==> config.mk <==
export PLATFORM = asap7
export DESIGN_NAME = ethernet_request_receiver_flat
export DESIGN_NICKNAME = d
export VERILOG_FILES = /design/src/rtl/ethernet_request_receiver_if.sv /design/src/rtl/ethernet_request_receiver.sv /design/src/flat_wrapper.sv
export SDC_FILE = /design/constraint.sdc
export NUM_CORES = 1
export LEC_CHECK = 0
export ABC_AREA = 1
export BUFFER_PORTS_ARGS = -buffer_cell BUFx2_ASAP7_75t_R
export CORE_MARGIN = 1
export CORE_UTILIZATION = 56
export CORNER = BC
export DETAILED_ROUTE_END_ITERATION = 16
export PLACE_DENSITY = 0.88
export SLEW_MARGIN = 25
export SYNTH_ARGS = -nofsm -noshare
export SYNTH_HDL_FRONTEND = slang
export SYNTH_SLANG_ARGS = --single-unit
==> constraint.sdc <==
# times in ps, capacitances in fF
create_clock -name i_clk -period 300 [get_ports i_clk]
set_input_delay 30 -clock i_clk [delete_from_list [all_inputs] [get_ports i_clk]]
set_output_delay 30 -clock i_clk [all_outputs]
set_load 5 [all_outputs]
==> src/rtl/ethernet_request_receiver_if.sv <==
// rtl/ethernet_request_receiver_if.sv - 64-bit byte-keep stream bundle shared by rx input and payload output
interface ethernet_request_receiver_if;
  logic        tvalid;
  logic [63:0] tdata;
  logic        tlast;
  logic [7:0]  tkeep;

  modport master (output tvalid, tdata, tlast, tkeep);
  modport slave  (input  tvalid, tdata, tlast, tkeep);
endinterface

==> src/rtl/ethernet_request_receiver.sv <==
// rtl/ethernet_request_receiver.sv - header capture, ARP/ICMP/UDP classification and payload forwarding
// Optional frame/drop counters are built only when ETH_RX_STATS_EN is defined.
module ethernet_request_receiver #(
  parameter logic [47:0] LOCAL_MAC = 48'h020000000001,
  parameter logic [31:0] LOCAL_IP  = 32'hC0A80164
) (
  input  logic                               i_clk,
  input  logic                               i_reset_n,
  ethernet_request_receiver_if.slave         rx_axis,
  output logic [335:0]                       data_head,
  output logic [47:0]                        data_head_frame_payload,
  output logic [5:0]                         data_head_frame_payload_keep,
  output logic                               data_head_valid,
  output logic                               arp_valid,
  output logic                               icmp_valid,
  output logic                               udp_valid,
  ethernet_request_receiver_if.master        m_axis,
  output logic [15:0]                        stat_rx_frames,
  output logic [15:0]                        stat_rx_dropped
);

  typedef enum logic [1:0] {S_IDLE, S_HEAD, S_PAYLOAD, S_DROP} state_t;

  state_t        state_q, state_d;
  logic [2:0]    beat_q, beat_d;
  logic [2:0]    cur_beat;
  logic [335:0]  head_q, head_d;
  logic [47:0]   pay_q, pay_d;
  logic [5:0]    pkeep_q, pkeep_d;
  logic          hv_q, hv_d;
  logic          arp_q, arp_d, icmp_q, icmp_d, udp_q, udp_d;
  logic          mv_q, mv_d, ml_q, ml_d;
  logic [63:0]   md_q, md_d;
  logic [7:0]    mk_q, mk_d;
  logic          dst_ok, ipv4_ok, is_arp, is_icmp, is_udp;

  // A beat accepted in IDLE is always beat 0 of a new frame.
  assign cur_beat = (state_q == S_IDLE) ? 3'd0 : beat_q;

  always_comb begin
    state_d = state_q;
    beat_d  = beat_q;
    head_d  = head_q;
    pay_d   = pay_q;
    pkeep_d = pkeep_q;
    hv_d    = 1'b0;
    arp_d   = arp_q;
    icmp_d  = icmp_q;
    udp_d   = udp_q;
    mv_d    = 1'b0;
    md_d    = '0;
    ml_d    = 1'b0;
    mk_d    = '0;
    dst_ok  = 1'b0;
    ipv4_ok = 1'b0;
    is_arp  = 1'b0;
    is_icmp = 1'b0;
    is_udp  = 1'b0;
    if (rx_axis.tvalid) begin
      case (state_q)
        S_IDLE, S_HEAD: begin
          if (state_q == S_IDLE) begin
            arp_d  = 1'b0;
            icmp_d = 1'b0;
            udp_d  = 1'b0;
          end
          for (int i = 0; i < 8; i++) begin
            if (cur_beat != 3'd5 || i < 2)
              head_d[335 - 8*(8*int'(cur_beat) + i) -: 8] = rx_axis.tdata[8*i +: 8];
          end
          if (cur_beat == 3'd5) begin
            pay_d   = rx_axis.tdata[63:16];
            pkeep_d = rx_axis.tkeep[7:2];
            // Field offsets: dst MAC 0..5, ethertype 12..13, ver/IHL 14, ARP op 20..21,
            // proto 23, IPv4 dst 30..33, ICMP type 34, ARP target IP 38..41.
            dst_ok  = (head_d[335:288] == LOCAL_MAC) || (head_d[335:288] == 48'hFFFF_FFFF_FFFF);
            ipv4_ok = (head_d[239:224] == 16'h0800) && (head_d[223:216] == 8'h45) &&
                      (head_d[95:64] == LOCAL_IP);
            is_arp  = (head_d[239:224] == 16'h0806) && (head_d[175:160] == 16'h0001) &&
                      (head_d[31:0] == LOCAL_IP);
            is_icmp = ipv4_ok && (head_d[151:144] == 8'h01) && (head_d[63:56] == 8'h08);
            is_udp  = ipv4_ok && (head_d[151:144] == 8'h11);
            arp_d   = dst_ok && is_arp;
            icmp_d  = dst_ok && is_icmp;
            udp_d   = dst_ok && is_udp;
            hv_d    = arp_d || icmp_d || udp_d;
            beat_d  = 3'd0;
            if (rx_axis.tlast)
              state_d = S_IDLE;
            else
              state_d = hv_d ? S_PAYLOAD : S_DROP;
          end else if (rx_axis.tlast) begin
            state_d = S_IDLE;
            beat_d  = 3'd0;
          end else begin
            state_d = S_HEAD;
            beat_d  = cur_beat + 3'd1;
          end
        end
        S_PAYLOAD: begin
          mv_d = 1'b1;
          md_d = rx_axis.tdata;
          ml_d = rx_axis.tlast;
          mk_d = rx_axis.tkeep;
          if (rx_axis.tlast) state_d = S_IDLE;
        end
        default: begin
          if (rx_axis.tlast) state_d = S_IDLE;
        end
      endcase
    end
  end

  always_ff @(posedge i_clk or negedge i_reset_n) begin
    if (!i_reset_n) begin
      state_q <= S_IDLE;
      beat_q  <= '0;
      head_q  <= '0;
      pay_q   <= '0;
      pkeep_q <= '0;
      hv_q    <= 1'b0;
      arp_q   <= 1'b0;
      icmp_q  <= 1'b0;
      udp_q   <= 1'b0;
      mv_q    <= 1'b0;
      md_q    <= '0;
      ml_q    <= 1'b0;
      mk_q    <= '0;
    end else begin
      state_q <= state_d;
      beat_q  <= beat_d;
      head_q  <= head_d;
      pay_q   <= pay_d;
      pkeep_q <= pkeep_d;
      hv_q    <= hv_d;
      arp_q   <= arp_d;
      icmp_q  <= icmp_d;
      udp_q   <= udp_d;
      mv_q    <= mv_d;
      md_q    <= md_d;
      ml_q    <= ml_d;
      mk_q    <= mk_d;
    end
  end

  assign data_head                    = head_q;
  assign data_head_frame_payload      = pay_q;
  assign data_head_frame_payload_keep = pkeep_q;
  assign data_head_valid              = hv_q;
  assign arp_valid                    = arp_q;
  assign icmp_valid                   = icmp_q;
  assign udp_valid                    = udp_q;
  assign m_axis.tvalid                = mv_q;
  assign m_axis.tdata                 = md_q;
  assign m_axis.tlast                 = ml_q;
  assign m_axis.tkeep                 = mk_q;

`ifdef ETH_RX_STATS_EN
  logic [15:0] frames_q, frames_d, dropped_q, dropped_d;
  logic        drop_ev;

  // Runt (tlast before beat 5) and classification miss both count as one drop.
  always_comb begin
    drop_ev   = 1'b0;
    frames_d  = frames_q;
    dropped_d = dropped_q;
    if (rx_axis.tvalid && (state_q == S_IDLE || state_q == S_HEAD))
      drop_ev = (cur_beat == 3'd5) ? !hv_d : rx_axis.tlast;
    if (hv_d && frames_q != 16'hFFFF) frames_d = frames_q + 16'd1;
    if (drop_ev && dropped_q != 16'hFFFF) dropped_d = dropped_q + 16'd1;
  end

  always_ff @(posedge i_clk or negedge i_reset_n) begin
    if (!i_reset_n) begin
      frames_q  <= '0;
      dropped_q <= '0;
    end else begin
      frames_q  <= frames_d;
      dropped_q <= dropped_d;
    end
  end

  assign stat_rx_frames  = frames_q;
  assign stat_rx_dropped = dropped_q;
`else
  assign stat_rx_frames  = 16'd0;
  assign stat_rx_dropped = 16'd0;
`endif

endmodule

==> src/flat_wrapper.sv <==
// flat-port wrapper written by rule: the top's interface ports become plain ports
module ethernet_request_receiver_flat 
#(
  parameter logic [47:0] LOCAL_MAC = 48'h020000000001,
  parameter logic [31:0] LOCAL_IP  = 32'hC0A80164
)
  (i_clk, i_reset_n, data_head, data_head_frame_payload, data_head_frame_payload_keep, data_head_valid, arp_valid, icmp_valid, udp_valid, stat_rx_frames, stat_rx_dropped, rx_axis_tvalid, rx_axis_tdata, rx_axis_tlast, rx_axis_tkeep, m_axis_tvalid, m_axis_tdata, m_axis_tlast, m_axis_tkeep);
  ethernet_request_receiver_if rx_axis_i ();
  ethernet_request_receiver_if m_axis_i ();
  input  logic i_clk;
  input  logic i_reset_n;
  output logic [335:0] data_head;
  output logic [47:0] data_head_frame_payload;
  output logic [5:0] data_head_frame_payload_keep;
  output logic data_head_valid;
  output logic arp_valid;
  output logic icmp_valid;
  output logic udp_valid;
  output logic [15:0] stat_rx_frames;
  output logic [15:0] stat_rx_dropped;
  input wire logic [$bits(rx_axis_i.tvalid)-1:0] rx_axis_tvalid;
  input wire logic [$bits(rx_axis_i.tdata)-1:0] rx_axis_tdata;
  input wire logic [$bits(rx_axis_i.tlast)-1:0] rx_axis_tlast;
  input wire logic [$bits(rx_axis_i.tkeep)-1:0] rx_axis_tkeep;
  output wire logic [$bits(m_axis_i.tvalid)-1:0] m_axis_tvalid;
  output wire logic [$bits(m_axis_i.tdata)-1:0] m_axis_tdata;
  output wire logic [$bits(m_axis_i.tlast)-1:0] m_axis_tlast;
  output wire logic [$bits(m_axis_i.tkeep)-1:0] m_axis_tkeep;
  assign rx_axis_i.tvalid = rx_axis_tvalid;
  assign rx_axis_i.tdata = rx_axis_tdata;
  assign rx_axis_i.tlast = rx_axis_tlast;
  assign rx_axis_i.tkeep = rx_axis_tkeep;
  assign m_axis_tvalid = m_axis_i.tvalid;
  assign m_axis_tdata = m_axis_i.tdata;
  assign m_axis_tlast = m_axis_i.tlast;
  assign m_axis_tkeep = m_axis_i.tkeep;
  ethernet_request_receiver #(.LOCAL_MAC(LOCAL_MAC), .LOCAL_IP(LOCAL_IP)) u_core (.i_clk(i_clk), .i_reset_n(i_reset_n), .rx_axis(rx_axis_i), .data_head(data_head), .data_head_frame_payload(data_head_frame_payload), .data_head_frame_payload_keep(data_head_frame_payload_keep), .data_head_valid(data_head_valid), .arp_valid(arp_valid), .icmp_valid(icmp_valid), .udp_valid(udp_valid), .m_axis(m_axis_i), .stat_rx_frames(stat_rx_frames), .stat_rx_dropped(stat_rx_dropped));
endmodule
==> reports/metrics.yaml, run 1 <==
final_layout:
  nNetsFinal: 3865
  antenna_cells: 0
  syn2layout_area_growth_pct: 26.52
  final_cells: 3989
  utilization_pct: 71.58
  layout-drive-gt1-share_pct: 27.45
sta:
  fin_crit_sh_pct: 98.72
  hold_viol: 0
  layout_setup_ws_ps: 3.848
  tightest_slew_ps: 191.7
  max_clock_freq_mhz: 3377
  finalSetupViolCount: 0
  setup_tns_ps: 0
  drv_slew: 0
  fin_crit_ps: 296.2
  rsz0062_at_grt: "true"
  max_slew_margin_pct: 40.10
  fin_skew_ps: 8.693
die:
  ios: 576
  dieArea_um2: 717.0
  rows: 91
  die_y_um: 26.78
  coreArea_um2: 607.7
  die_x_um: 26.78
  start_util_pct: 56.58
clock_tree:
  insertion_delay_ps: 74
  cts_tree: "done"
  h-tree-depth: 1
  cts_sinks: 473
  clk_pin_slew_ps: 19
  cts_buffer_depth: 3
  clock_tree.root_cell: "BUFx8"
  numCtsBuffers: 25
logic_synthesis:
  syn_avg_cell_area_um2: 0.1334
  ys_ff_latch: 473
  synth_most_common_cell: "INVx1"
  ys_seq_area_share_pct: 52.15
  async_flop_share_pct: 100.0
  yosys_warnings: 1
  synth_area_um2: 343.8
  synth_top_area_share_pct: 52.15
  synthCells: 2578
  synthTopCellsByCount: "INVx1, DFFASRHQNx1, AO21x1"
  yosys-top-cells-area: "DFFASRHQNx1, AO21x1, NOR2x1, INVx1, NAND2x1"
  synth_ff_type: "DFFASRHQNx1"
  synth.distinct_cells: 32
  yosys.area.top_type: "DFFASRHQNx1"
worst_setup_path:
  crit_end: "u_core.state_q[0]"
  endpoint_kind: "register"
  cp_slowest_stage_delay_ps: 53
  crit_start: "u_core.state_q[0]"
  path_common_cell: "NAND2x1"
  crit_required_ps: 363
  crit_chain: "NAND2x2, OAI21x1, BUFx6f, BUFx12f, NAND2x1, OA21x2, INVx1, NAND3x1, NOR3x1, NAND2x1, AOI21x1, NAND2x1, NAND2x1, OAI21x1"
  cp_slowest_cell: "DFFASRHQNx1"
  critPathKind: "register to register"
  crit_cells: 14
  critPathLaunchType: "register"
  worstReg2RegStart: "u_core.state_q[0]"
  r2r_setup_slack_ps: 4
  crit_family: "simple AND/OR/NAND/NOR gates"
  r2r-end: "u_core.state_q[0]"
  critPathBufInv: 3
  critPathMaxFanout: 26
  arrival_ps: 359
  reg2reg_depth: 14
route:
  avgViaCountPerCell: 7.066
  ant_nets: 0
  drc_errors: 0
  avgRoutedWirePerCell_um: 2.611
  dr.pass1.iters: 4
  drt_first_iter_violations: 749
  routed_wl_um: 10420
  num_vias: 28190
grt:
  grt_usage_pct: 16.97
  grt-ovfl-total: 0
  grt_max_degree: 81
  grt_pass1_vias: 24840
  grt_pass1_wl_um: 14850
placed_design:
  dp_hpwl_um: 7279
  pre_cts_slack_ps: 7.102
  post-place-cells: 3718
  place_congestion: 0.6172
  io_buffer_count: 543
pwr:
  leakagePower_nw: 216.9
  vdd_drop_max_uv: 6336
  powerDensity_nw_per_um2: 15590
flow_run:
  drv_cap: 0
min_path:
  min_path_type: "primary input to register"
status:
  run_status: "completed"
==> per-layer routing <==
metal | share of wire [%] | up-vias | track usage [%] | routed length, um
M1 | - | 9679 | - | -
M2 | 28 | 14860 | 37.09 | 2886
M4 | 19 | 509 | 7.879 | 2025
M7 | 0.019 | - | 0 | 2
M3 | 48 | 3125 | 34.97 | 5042
M5 | 4.3 | 12 | 3.708 | 447
M6 | 0.11 | 2 | 0 | 11
==> registers in the layout, indices dropped and copies added, names as in the netlist <==
name / count
u_core.icmp_valid: 1
u_core.data_head_frame_payload: 48
u_core.data_head: 336
u_core.m_axis.tkeep: 8
u_core.m_axis.tlast: 1
u_core.m_axis.tdata: 64
u_core.beat_q: 3
u_core.data_head_frame_payload_keep: 6
u_core.udp_valid: 1
u_core.data_head_valid: 1
u_core.m_axis.tvalid: 1
u_core.arp_valid: 1
u_core.state_q: 2
==> how the worst min path moves through the flow <==
stage	from	slack, ps	cells past startpoint	to
after CTS	rx_axis_tdata[22]	0.06	4	u_core.data_head[190]
after global routing	rx_axis_tdata[62]	0.8	4	u_core.m_axis.tdata[62]
after floorplan	i_reset_n	13	0	u_core.arp_valid
after global placement	u_core.data_head[20]	41	1	u_core.data_head[20]
after detailed placement	i_reset_n	38	1	u_core.data_head_frame_payload[47]
final	rx_axis_tdata[22]	1	4	u_core.data_head[62]
==> what timing repair did <==
action | 4_1_cts | 5_1_grt
setup buffers | 0 | 4
hold buffers | 221 | 0
endpoints found under the hold margin | 432 | 0
endpoints found under the setup margin | 0 | 3
==> worst register-to-register path, delay by kind of cell, from the launching register on <==
kind / cells / stage delay [ps]
flops: 1 / 53
simple gates: 7 / 122
buf+inv: 3 / 46
compound gates: 4 / 64
==> logic make-up (layout without fill, tap and decap cells) <==
family          count (synthesis)  after routing  synth area share [%]
compound gates                532            532                 14.84
buf+inv                       737           1463                 11.26
flops                         473            473                 52.15
other cells                     2            505               0.02544
simple gates                  834            834                 21.73
==> metrics by stage <==
step	total power [mW]	hold WS, ps	cell area, um^2
floorplan	4.299	13.10	365.8
global placement	4.990	40.83	406.4
detailed placement	5.016	38.40	406.4
CTS	6.733	0.05861	432.9
global route	6.932	0.7867	435.0
finish	6.780	1.178	435.0
==> layout by cell type (no fill, tap or decap), types with 2 or more instances in the layout <==
| cell | n |
|---|---|
| AOI211x1 | 3 |
| DFFASRHQNx1 | 473 |
| BUFx10 | 2 |
| NAND2x1 | 181 |
| BUFx12f | 4 |
| CKINVDCx5p33 | 2 |
| BUFx3 | 62 |
| INVx2 | 2 |
| AND4x1 | 12 |
| BUFx6f | 24 |
| OR4x1 | 9 |
| OAI21x1 | 80 |
| AOI21x1 | 19 |
| NAND2x2 | 18 |
| OA21x2 | 19 |
| AND3x1 | 119 |
| NAND3x1 | 8 |
| OAI22x1 | 2 |
| INVx3 | 7 |
| BUFx16f | 23 |
| INVx5 | 4 |
| BUFx8 | 7 |
| TIEHIx1 | 473 |
| AO32x1 | 10 |
| AO22x1 | 2 |
| NOR2x2 | 3 |
| NOR3x1 | 8 |
| AOI221x1 | 2 |
| INVx1 | 558 |
| NOR2x1 | 376 |
| AO21x1 | 389 |
| AND2x2 | 96 |
| BUFx2 | 765 |
| AOI22x1 | 5 |
| AND3x2 | 2 |
| TIELOx1 | 32 |
==> area by class of cell <==
cell class	instances	area [um^2]
clock buffer	31	8.384
clock inverter	14	1.925
fill	2972	172.7
inverter	561	24.60
multi-input combinational	1366	126.8
sequential	473	179.3
tap	182	5.307
tie	505	22.09
timing repair buffer	857	66.60
==> power breakdown <==
part | switching [mW] | internal, mW
Sequential | 0.267 | 2.27
Combinational | 1.62 | 0.937
Clock | 0.872 | 0.817
(Power assumes the default switching activity.)
==> run 2, diff against run 1 <==
CELL_PAD_IN_SITES_DETAIL_PLACEMENT = 0   (was default)
CELL_PAD_IN_SITES_GLOBAL_PLACEMENT = 1   (was default)
CORE_UTILIZATION = 44   (was 56)
PLACE_DENSITY = 0.89   (was 0.88)
==> run 2 against run 1 <==
  * Design area rose by 1.2%
  * Global-route usage fell by 3.3 points
  * Hold slack improved by 2.0 ps
  * Combinational power barely moved
  * Fmax rose by 0.53%
  * Critical path type unchanged
==> reports/metrics.yaml, run 2 (synthesized netlist as in run 1, its figures left out) <==
status:
  run_status: "completed"
sta:
  fin_crit_sh_pct: 98.20  # -0.52 points
  fin_crit_ps: 294.6  # -1.550 ps
  hold_viol: 0  # unchanged
  max_clock_freq_mhz: 3394  # +0.53%
  rsz0062_at_grt: "true"
  holdWs_ps: 3.141  # +1.963 ps
  tightest_slew_ps: 179.5  # -12.20 ps
  finalSetupViolCount: 0  # unchanged
  fin_skew_ps: 8.602  # -0.09129 ps
  max_slew_margin_pct: 43.91  # +3.8 points
  drv_slew: 0  # unchanged
clock_tree:
  insertion_delay_ps: 79  # +4 ps
  cts_sinks: 473  # unchanged
  clock_tree.root_cell: "BUFx8"
  h-tree-depth: 1  # unchanged
  cts_buffer_depth: 3  # unchanged
  cts_tree: "done"
  clk_pin_slew_ps: 16  # -3 ps
  numCtsBuffers: 26  # +4.0%
route:
  ant_nets: 0  # unchanged
  drt_first_iter_violations: 749  # unchanged
  routed_wl_um: 10600  # +1.8%
  num_vias: 27820  # -1.3%
  dr.pass1.iters: 4  # unchanged
  avgRoutedWirePerCell_um: 2.593  # -0.70%
  drc_errors: 0  # unchanged
  avgViaCountPerCell: 6.804  # -3.7%
min_path:
  min_path_type: "primary input to register"
final_layout:
  layout-drive-gt1-share_pct: 27.93  # +0.48 points
  largest_register_ffs: 336  # unchanged
  antenna_cells: 0  # unchanged
  final_cell_mix: "BUFx2, INVx1, DFFASRHQNx1, TIEHIx1, AO21x1"
  nNetsFinal: 3887  # +0.57%
  syn2layout_area_growth_pct: 28.06
  utilization_pct: 56.71  # -15 points
  final_common_cell: "BUFx2"
pwr:
  leakagePower_nw: 219.9  # +1.4%
  pwr-share-comb_pct: 37.0  # -0.7 points
  vdd_drop_max_uv: 6502  # +2.6%
  p_sw_mw: 2.765  # +0.39%
  internal_power_mw: 4.162  # +3.4%
  clockPowerShare_pct: 26.5  # +1.6 points
  p_seq_share_pct: 36.6  # -0.8 points
  powerDensity_nw_per_um2: 15730  # +0.94%
  p_sw_share_pct: 39.91  # -0.71 points
die:
  rows: 103  # +13%
  coreArea_um2: 776.4  # +28%
  die_y_um: 29.95  # +12%
  ios: 576  # unchanged
  dieArea_um2: 897.2  # +25%
  start_util_pct: 44.28  # -12 points
  die_x_um: 29.95  # +12%
grt:
  grt-ovfl-total: 0  # unchanged
  grt_usage_pct: 13.72  # -3.3 points
  grt_max_degree: 81  # unchanged
  grt_pass1_wl_um: 15010  # +1.1%
  grt_pass1_vias: 24080  # -3.1%
worst_setup_path:
  critPathMaxFanout: 15  # -42%
  critPathLaunchType: "register"
  endpoint_kind: "register"
  arrival_ps: 358  # about the same
  critPathKind: "register to register"
  crit_required_ps: 363  # about the same
placed_design:
  dp_hpwl_um: 7553  # +3.8%
  place_congestion: 0.5915  # -4.2%
  io_buffer_count: 543  # unchanged
flow_run:
  drv_cap: 0  # unchanged
[run 2: worst max-delay path, stage by stage (launching register included)]
cell	delay [ps]
DFFASRHQNx1	52
BUFx6f	22
AOI21x1	17
NAND3x1	12
BUFx3	30
NOR2x1	18
AOI21x1	13
NOR2x1	17
NAND2x1	18
NOR2x1	14
NAND3x1	14
AOI21x1	12
AOI21x1	12
NAND2x1	11
OAI21x1	10
[run 2: final timing paths]
kind | from | end | slack, ps | cells past startpoint
max in group asynchronous | i_reset_n | u_core.data_head[106] | 184 | 5
max reg2reg | u_core.state_q[1] | u_core.state_q[0] | 5 | 14
min in group asynchronous | i_reset_n | u_core.data_head[70] | 16 | 4
max | u_core.state_q[1] | u_core.state_q[0] | 5 | 14
min reg2reg | u_core.data_head[20] | u_core.data_head[20] | 42 | 1
min | rx_axis_tlast | u_core.state_q[1] | 3 | 5
[run 2: final cells by class]
| class | instances | area [um^2] |
|---|---|---|
| timing repair buffer | 878 | 68.47 |
| inverter | 561 | 24.61 |
| tie | 505 | 22.09 |
| tap | 258 | 7.523 |
| clock buffer | 36 | 9.725 |
| sequential | 473 | 179.3 |
| clock inverter | 12 | 1.764 |
| fill | 4236 | 336.1 |
| multi-input combinational | 1366 | 126.8 |
[run 2: routing by layer]
metal,vias up,wire length (um),global-route usage [%]
M3,2521,5050,27.78
M5,4,349,2.481
M2,15150,3541,32.30
M6,0,3,0
M7,-,0,0
M4,421,1656,4.855
M1,9725,-,-
[run 2: through the flow]
step	cells	TNS, ps	cell area [um^2]	power [mW]	setup slack [ps]
finish	4089	0	440.3	6.927	5.398
global route	4089	-3.758	440.3	7.104	-3.657
CTS	4073	0	437.5	6.906	0.9427
detailed placement	3791	0	408.9	5.029	0.1910
global placement	3791	0	408.9	5.016	4.179
floorplan	3081	0	365.8	4.299	17.58
[run 2: what timing repair did]
| item | CTS | global route |
|---|---|---|
| gates resized for setup | 0 | 29 |
| pin swaps | 0 | 8 |
| setup buffers | 1 | 11 |
| gates cloned | 0 | 3 |
| endpoints found under the hold margin | 464 | 3 |
| endpoints found under the setup margin | 1 | 23 |
| hold buffers | 233 | 3 |
[run 2: power groups by stage]
| stage | sequential [mW] | combinational [mW] | clock (mW) |
|---|---|---|---|
| final | 2.53 | 2.56 | 1.84 |
| after global routing | 2.55 | 2.65 | 1.90 |
| after CTS | 2.53 | 2.53 | 1.84 |
| after detailed placement | 2.57 | 2.45 | 0 |
| after global placement | 2.57 | 2.45 | 0 |
| after floorplan | 2.54 | 1.76 | 0 |
==> run 3, diff against run 2 <==
GPL_ROUTABILITY_DRIVEN = 0   (was default)
RECOVER_POWER = 100   (was default)
==> run 3 against run 2 <==
  * Design area shrank 0.25%
  * Count of clock-buffer cells in the layout is the same
  * Fmax shrank 0.10%
  * Routed wire length grew 0.13%
  * First-iteration DRC count shrank 9.5%
  * Total power is essentially flat
  * Sequential power is essentially flat
  * Largest cell class unchanged
  * Highest routed layer unchanged
==> reports/metrics.yaml, run 3 (synthesized netlist as in run 1, its figures left out) <==
die:
  die_y_um: 29.95  # unchanged
  coreArea_um2: 776.4  # unchanged
  ios: 576  # unchanged
  start_util_pct: 44.28  # unchanged
  die_x_um: 29.95  # unchanged
  dieArea_um2: 897.2  # unchanged
  rows: 103  # unchanged
sta:
  layout_setup_ws_ps: 5.102  # -0.2962 ps
  drv_slew: 0  # unchanged
  fin_crit_ps: 294.9  # +0.2962 ps
  holdWs_ps: 3.430  # +0.2886 ps
  fin_skew_ps: 8.181  # -0.4208 ps
  tightest_slew_ps: 261.6  # +82.12 ps
  fin_crit_sh_pct: 98.30  # +0.099 points
  hold_viol: 0  # unchanged
  setup_tns_ps: 0  # unchanged
  finalSetupViolCount: 0  # unchanged
  rsz0062_at_grt: "true"
  max_slew_margin_pct: 18.25  # -26 points
  max_clock_freq_mhz: 3391  # -0.10%
min_path:
  min_from: "rx_axis_tlast"
  holdPathStages: 5  # unchanged
  min_path_type: "primary input to register"
  min_to: "u_core.state_q[1]"
clock_tree:
  clock_tree.root_cell: "BUFx8"
  h-tree-depth: 1  # unchanged
  cts_sinks: 473  # unchanged
  cts_tree: "done"
  insertion_delay_ps: 79  # about the same
  cts_buffer_depth: 3  # unchanged
  clk_pin_slew_ps: 16  # about the same
  numCtsBuffers: 26  # unchanged
worst_setup_path:
  r2r_setup_slack_ps: 5  # about the same
  critPathLaunchType: "register"
  endpoint_kind: "register"
  r2r-end: "u_core.state_q[0]"
  arrival_ps: 358  # about the same
  critPathKind: "register to register"
  crit_required_ps: 363  # about the same
  reg2reg_depth: 14  # unchanged
  critPathMaxFanout: 15  # unchanged
  worstReg2RegStart: "u_core.state_q[1]"
route:
  dr.pass1.iters: 4  # unchanged
  avgViaCountPerCell: 6.815  # +0.16%
  ant_nets: 0  # unchanged
  routed_wl_um: 10620  # +0.13%
  num_vias: 27870  # +0.16%
  drc_errors: 0  # unchanged
  drt_first_iter_violations: 678  # -9.5%
  avgRoutedWirePerCell_um: 2.596  # +0.13%
grt:
  grt_pass1_vias: 24080  # unchanged
  grt_max_degree: 81  # unchanged
  grt_usage_pct: 13.72  # unchanged
  grt_pass1_wl_um: 15010  # unchanged
  grt-ovfl-total: 0  # unchanged
pwr:
  p_sw_share_pct: 39.93  # about the same
  vdd_drop_max_uv: 6527  # +0.39%
  p_seq_share_pct: 36.6  # about the same
  p_total_mw: 6.921  # about the same
  clockPowerShare_pct: 26.5  # about the same
  p_sw_mw: 2.763  # about the same
  leakagePower_nw: 218.5  # -0.62%
  powerDensity_nw_per_um2: 15760  # +0.16%
  internal_power_mw: 4.158  # -0.11%
  pwr-share-comb_pct: 36.9  # about the same
final_layout:
  final_common_cell: "BUFx2"
  fill_cells: 4252  # +0.38%
  largest_register_ffs: 336  # unchanged
  multi_input_area_um2: 126.8  # unchanged
  layout-drive-gt1-share_pct: 27.93  # unchanged
  final_cell_mix: "BUFx2, INVx1, DFFASRHQNx1, TIEHIx1, AO21x1"
  syn2layout_area_growth_pct: 27.74
  final_cells: 4089  # unchanged
  seq_area_um2: 179.3  # unchanged
  antenna_cells: 0  # unchanged
  nNetsFinal: 3887  # unchanged
status:
  run_status: "completed"
placed_design:
  post-place-cells: 3791  # unchanged
  io_buffer_count: 543  # unchanged
  pre_cts_slack_ps: 0.1910  # unchanged
  dp_hpwl_um: 7553  # unchanged
flow_run:
  drv_cap: 0  # unchanged
-- run 3: cell types whose count changed in the layout (fill, tap and decap cells not counted) --
cell / delta
BUFx2: +20
BUFx3: -12
BUFx6f: -6
BUFx24: -1
BUFx8: -1
-- run 3: power groups by stage --
| stage | Combinational [mW] | Clock, mW | Sequential [mW] |
|---|---|---|---|
| 5_1_grt | 2.64 | 1.90 | 2.55 |
| 6_report | 2.55 | 1.83 | 2.53 |
| 2_1_floorplan | 1.76 | 0 | 2.54 |
| 3_3_place_gp | 2.45 | 0 | 2.57 |
| 4_1_cts | 2.53 | 1.84 | 2.53 |
| 3_5_place_dp | 2.45 | 0 | 2.57 |
-- run 3: worst max-delay path by stage --
stage	start	to	slack, ps
2_1_floorplan	u_core.beat_q[0]	u_core.state_q[0]	18
3_3_place_gp	u_core.state_q[1]	u_core.state_q[0]	4
3_5_place_dp	u_core.state_q[1]	u_core.state_q[0]	0.2
4_1_cts	u_core.state_q[1]	u_core.state_q[0]	0.9
5_1_grt	u_core.state_q[1]	u_core.state_q[0]	-4
6_report	u_core.state_q[1]	u_core.state_q[0]	5
-- run 3: layout make-up --
type,count,share of cell area (%)
flip-flops and latches,473,40.83
multi-input cells,1366,28.87
repair buffers,878,15.34
inverters,561,5.604
tie cells,505,5.029
clock buffers,36,2.214
well taps,258,1.713
clock inverters,12,0.4017
-- run 3: per-layer routing --
metal / share of wire [%] / track usage, % / wire length (um)
M2: 34 / 32.30 / 3565
M5: 3.3 / 2.481 / 355
M6: 0.028 / 0 / 3
M7: 0 / 0 / 0
M4: 15 / 4.855 / 1635
M3: 48 / 27.78 / 5056
-- run 3: per-stage QoR --
stage	instance area, um^2	util [%]
after floorplan	365.8	-
after global placement	408.9	52.66
after detailed placement	408.9	52.66
after CTS	437.5	56.35
after global routing	439.2	56.57
final	439.2	56.57
-- run 3: timing repair --
action | 4_1_cts | 5_1_grt
endpoints found under the hold margin | 464 | 3
setup endpoints to repair | 1 | 23
gates resized for setup | 0 | 29
pin swaps | 0 | 8
hold buffers | 233 | 3
setup buffers | 1 | 11
cloned | 0 | 3
-- run 3: critical path: stages, from the launching register on --
cell and delay (ps):
DFFASRHQNx1 53, BUFx6f 22, AOI21x1 17, NAND3x1 12, BUFx3 29, NOR2x1 18, AOI21x1 13, NOR2x1 17
NAND2x1 17, NOR2x1 14, NAND3x1 14, AOI21x1 12, AOI21x1 12, NAND2x1 11, OAI21x1 10
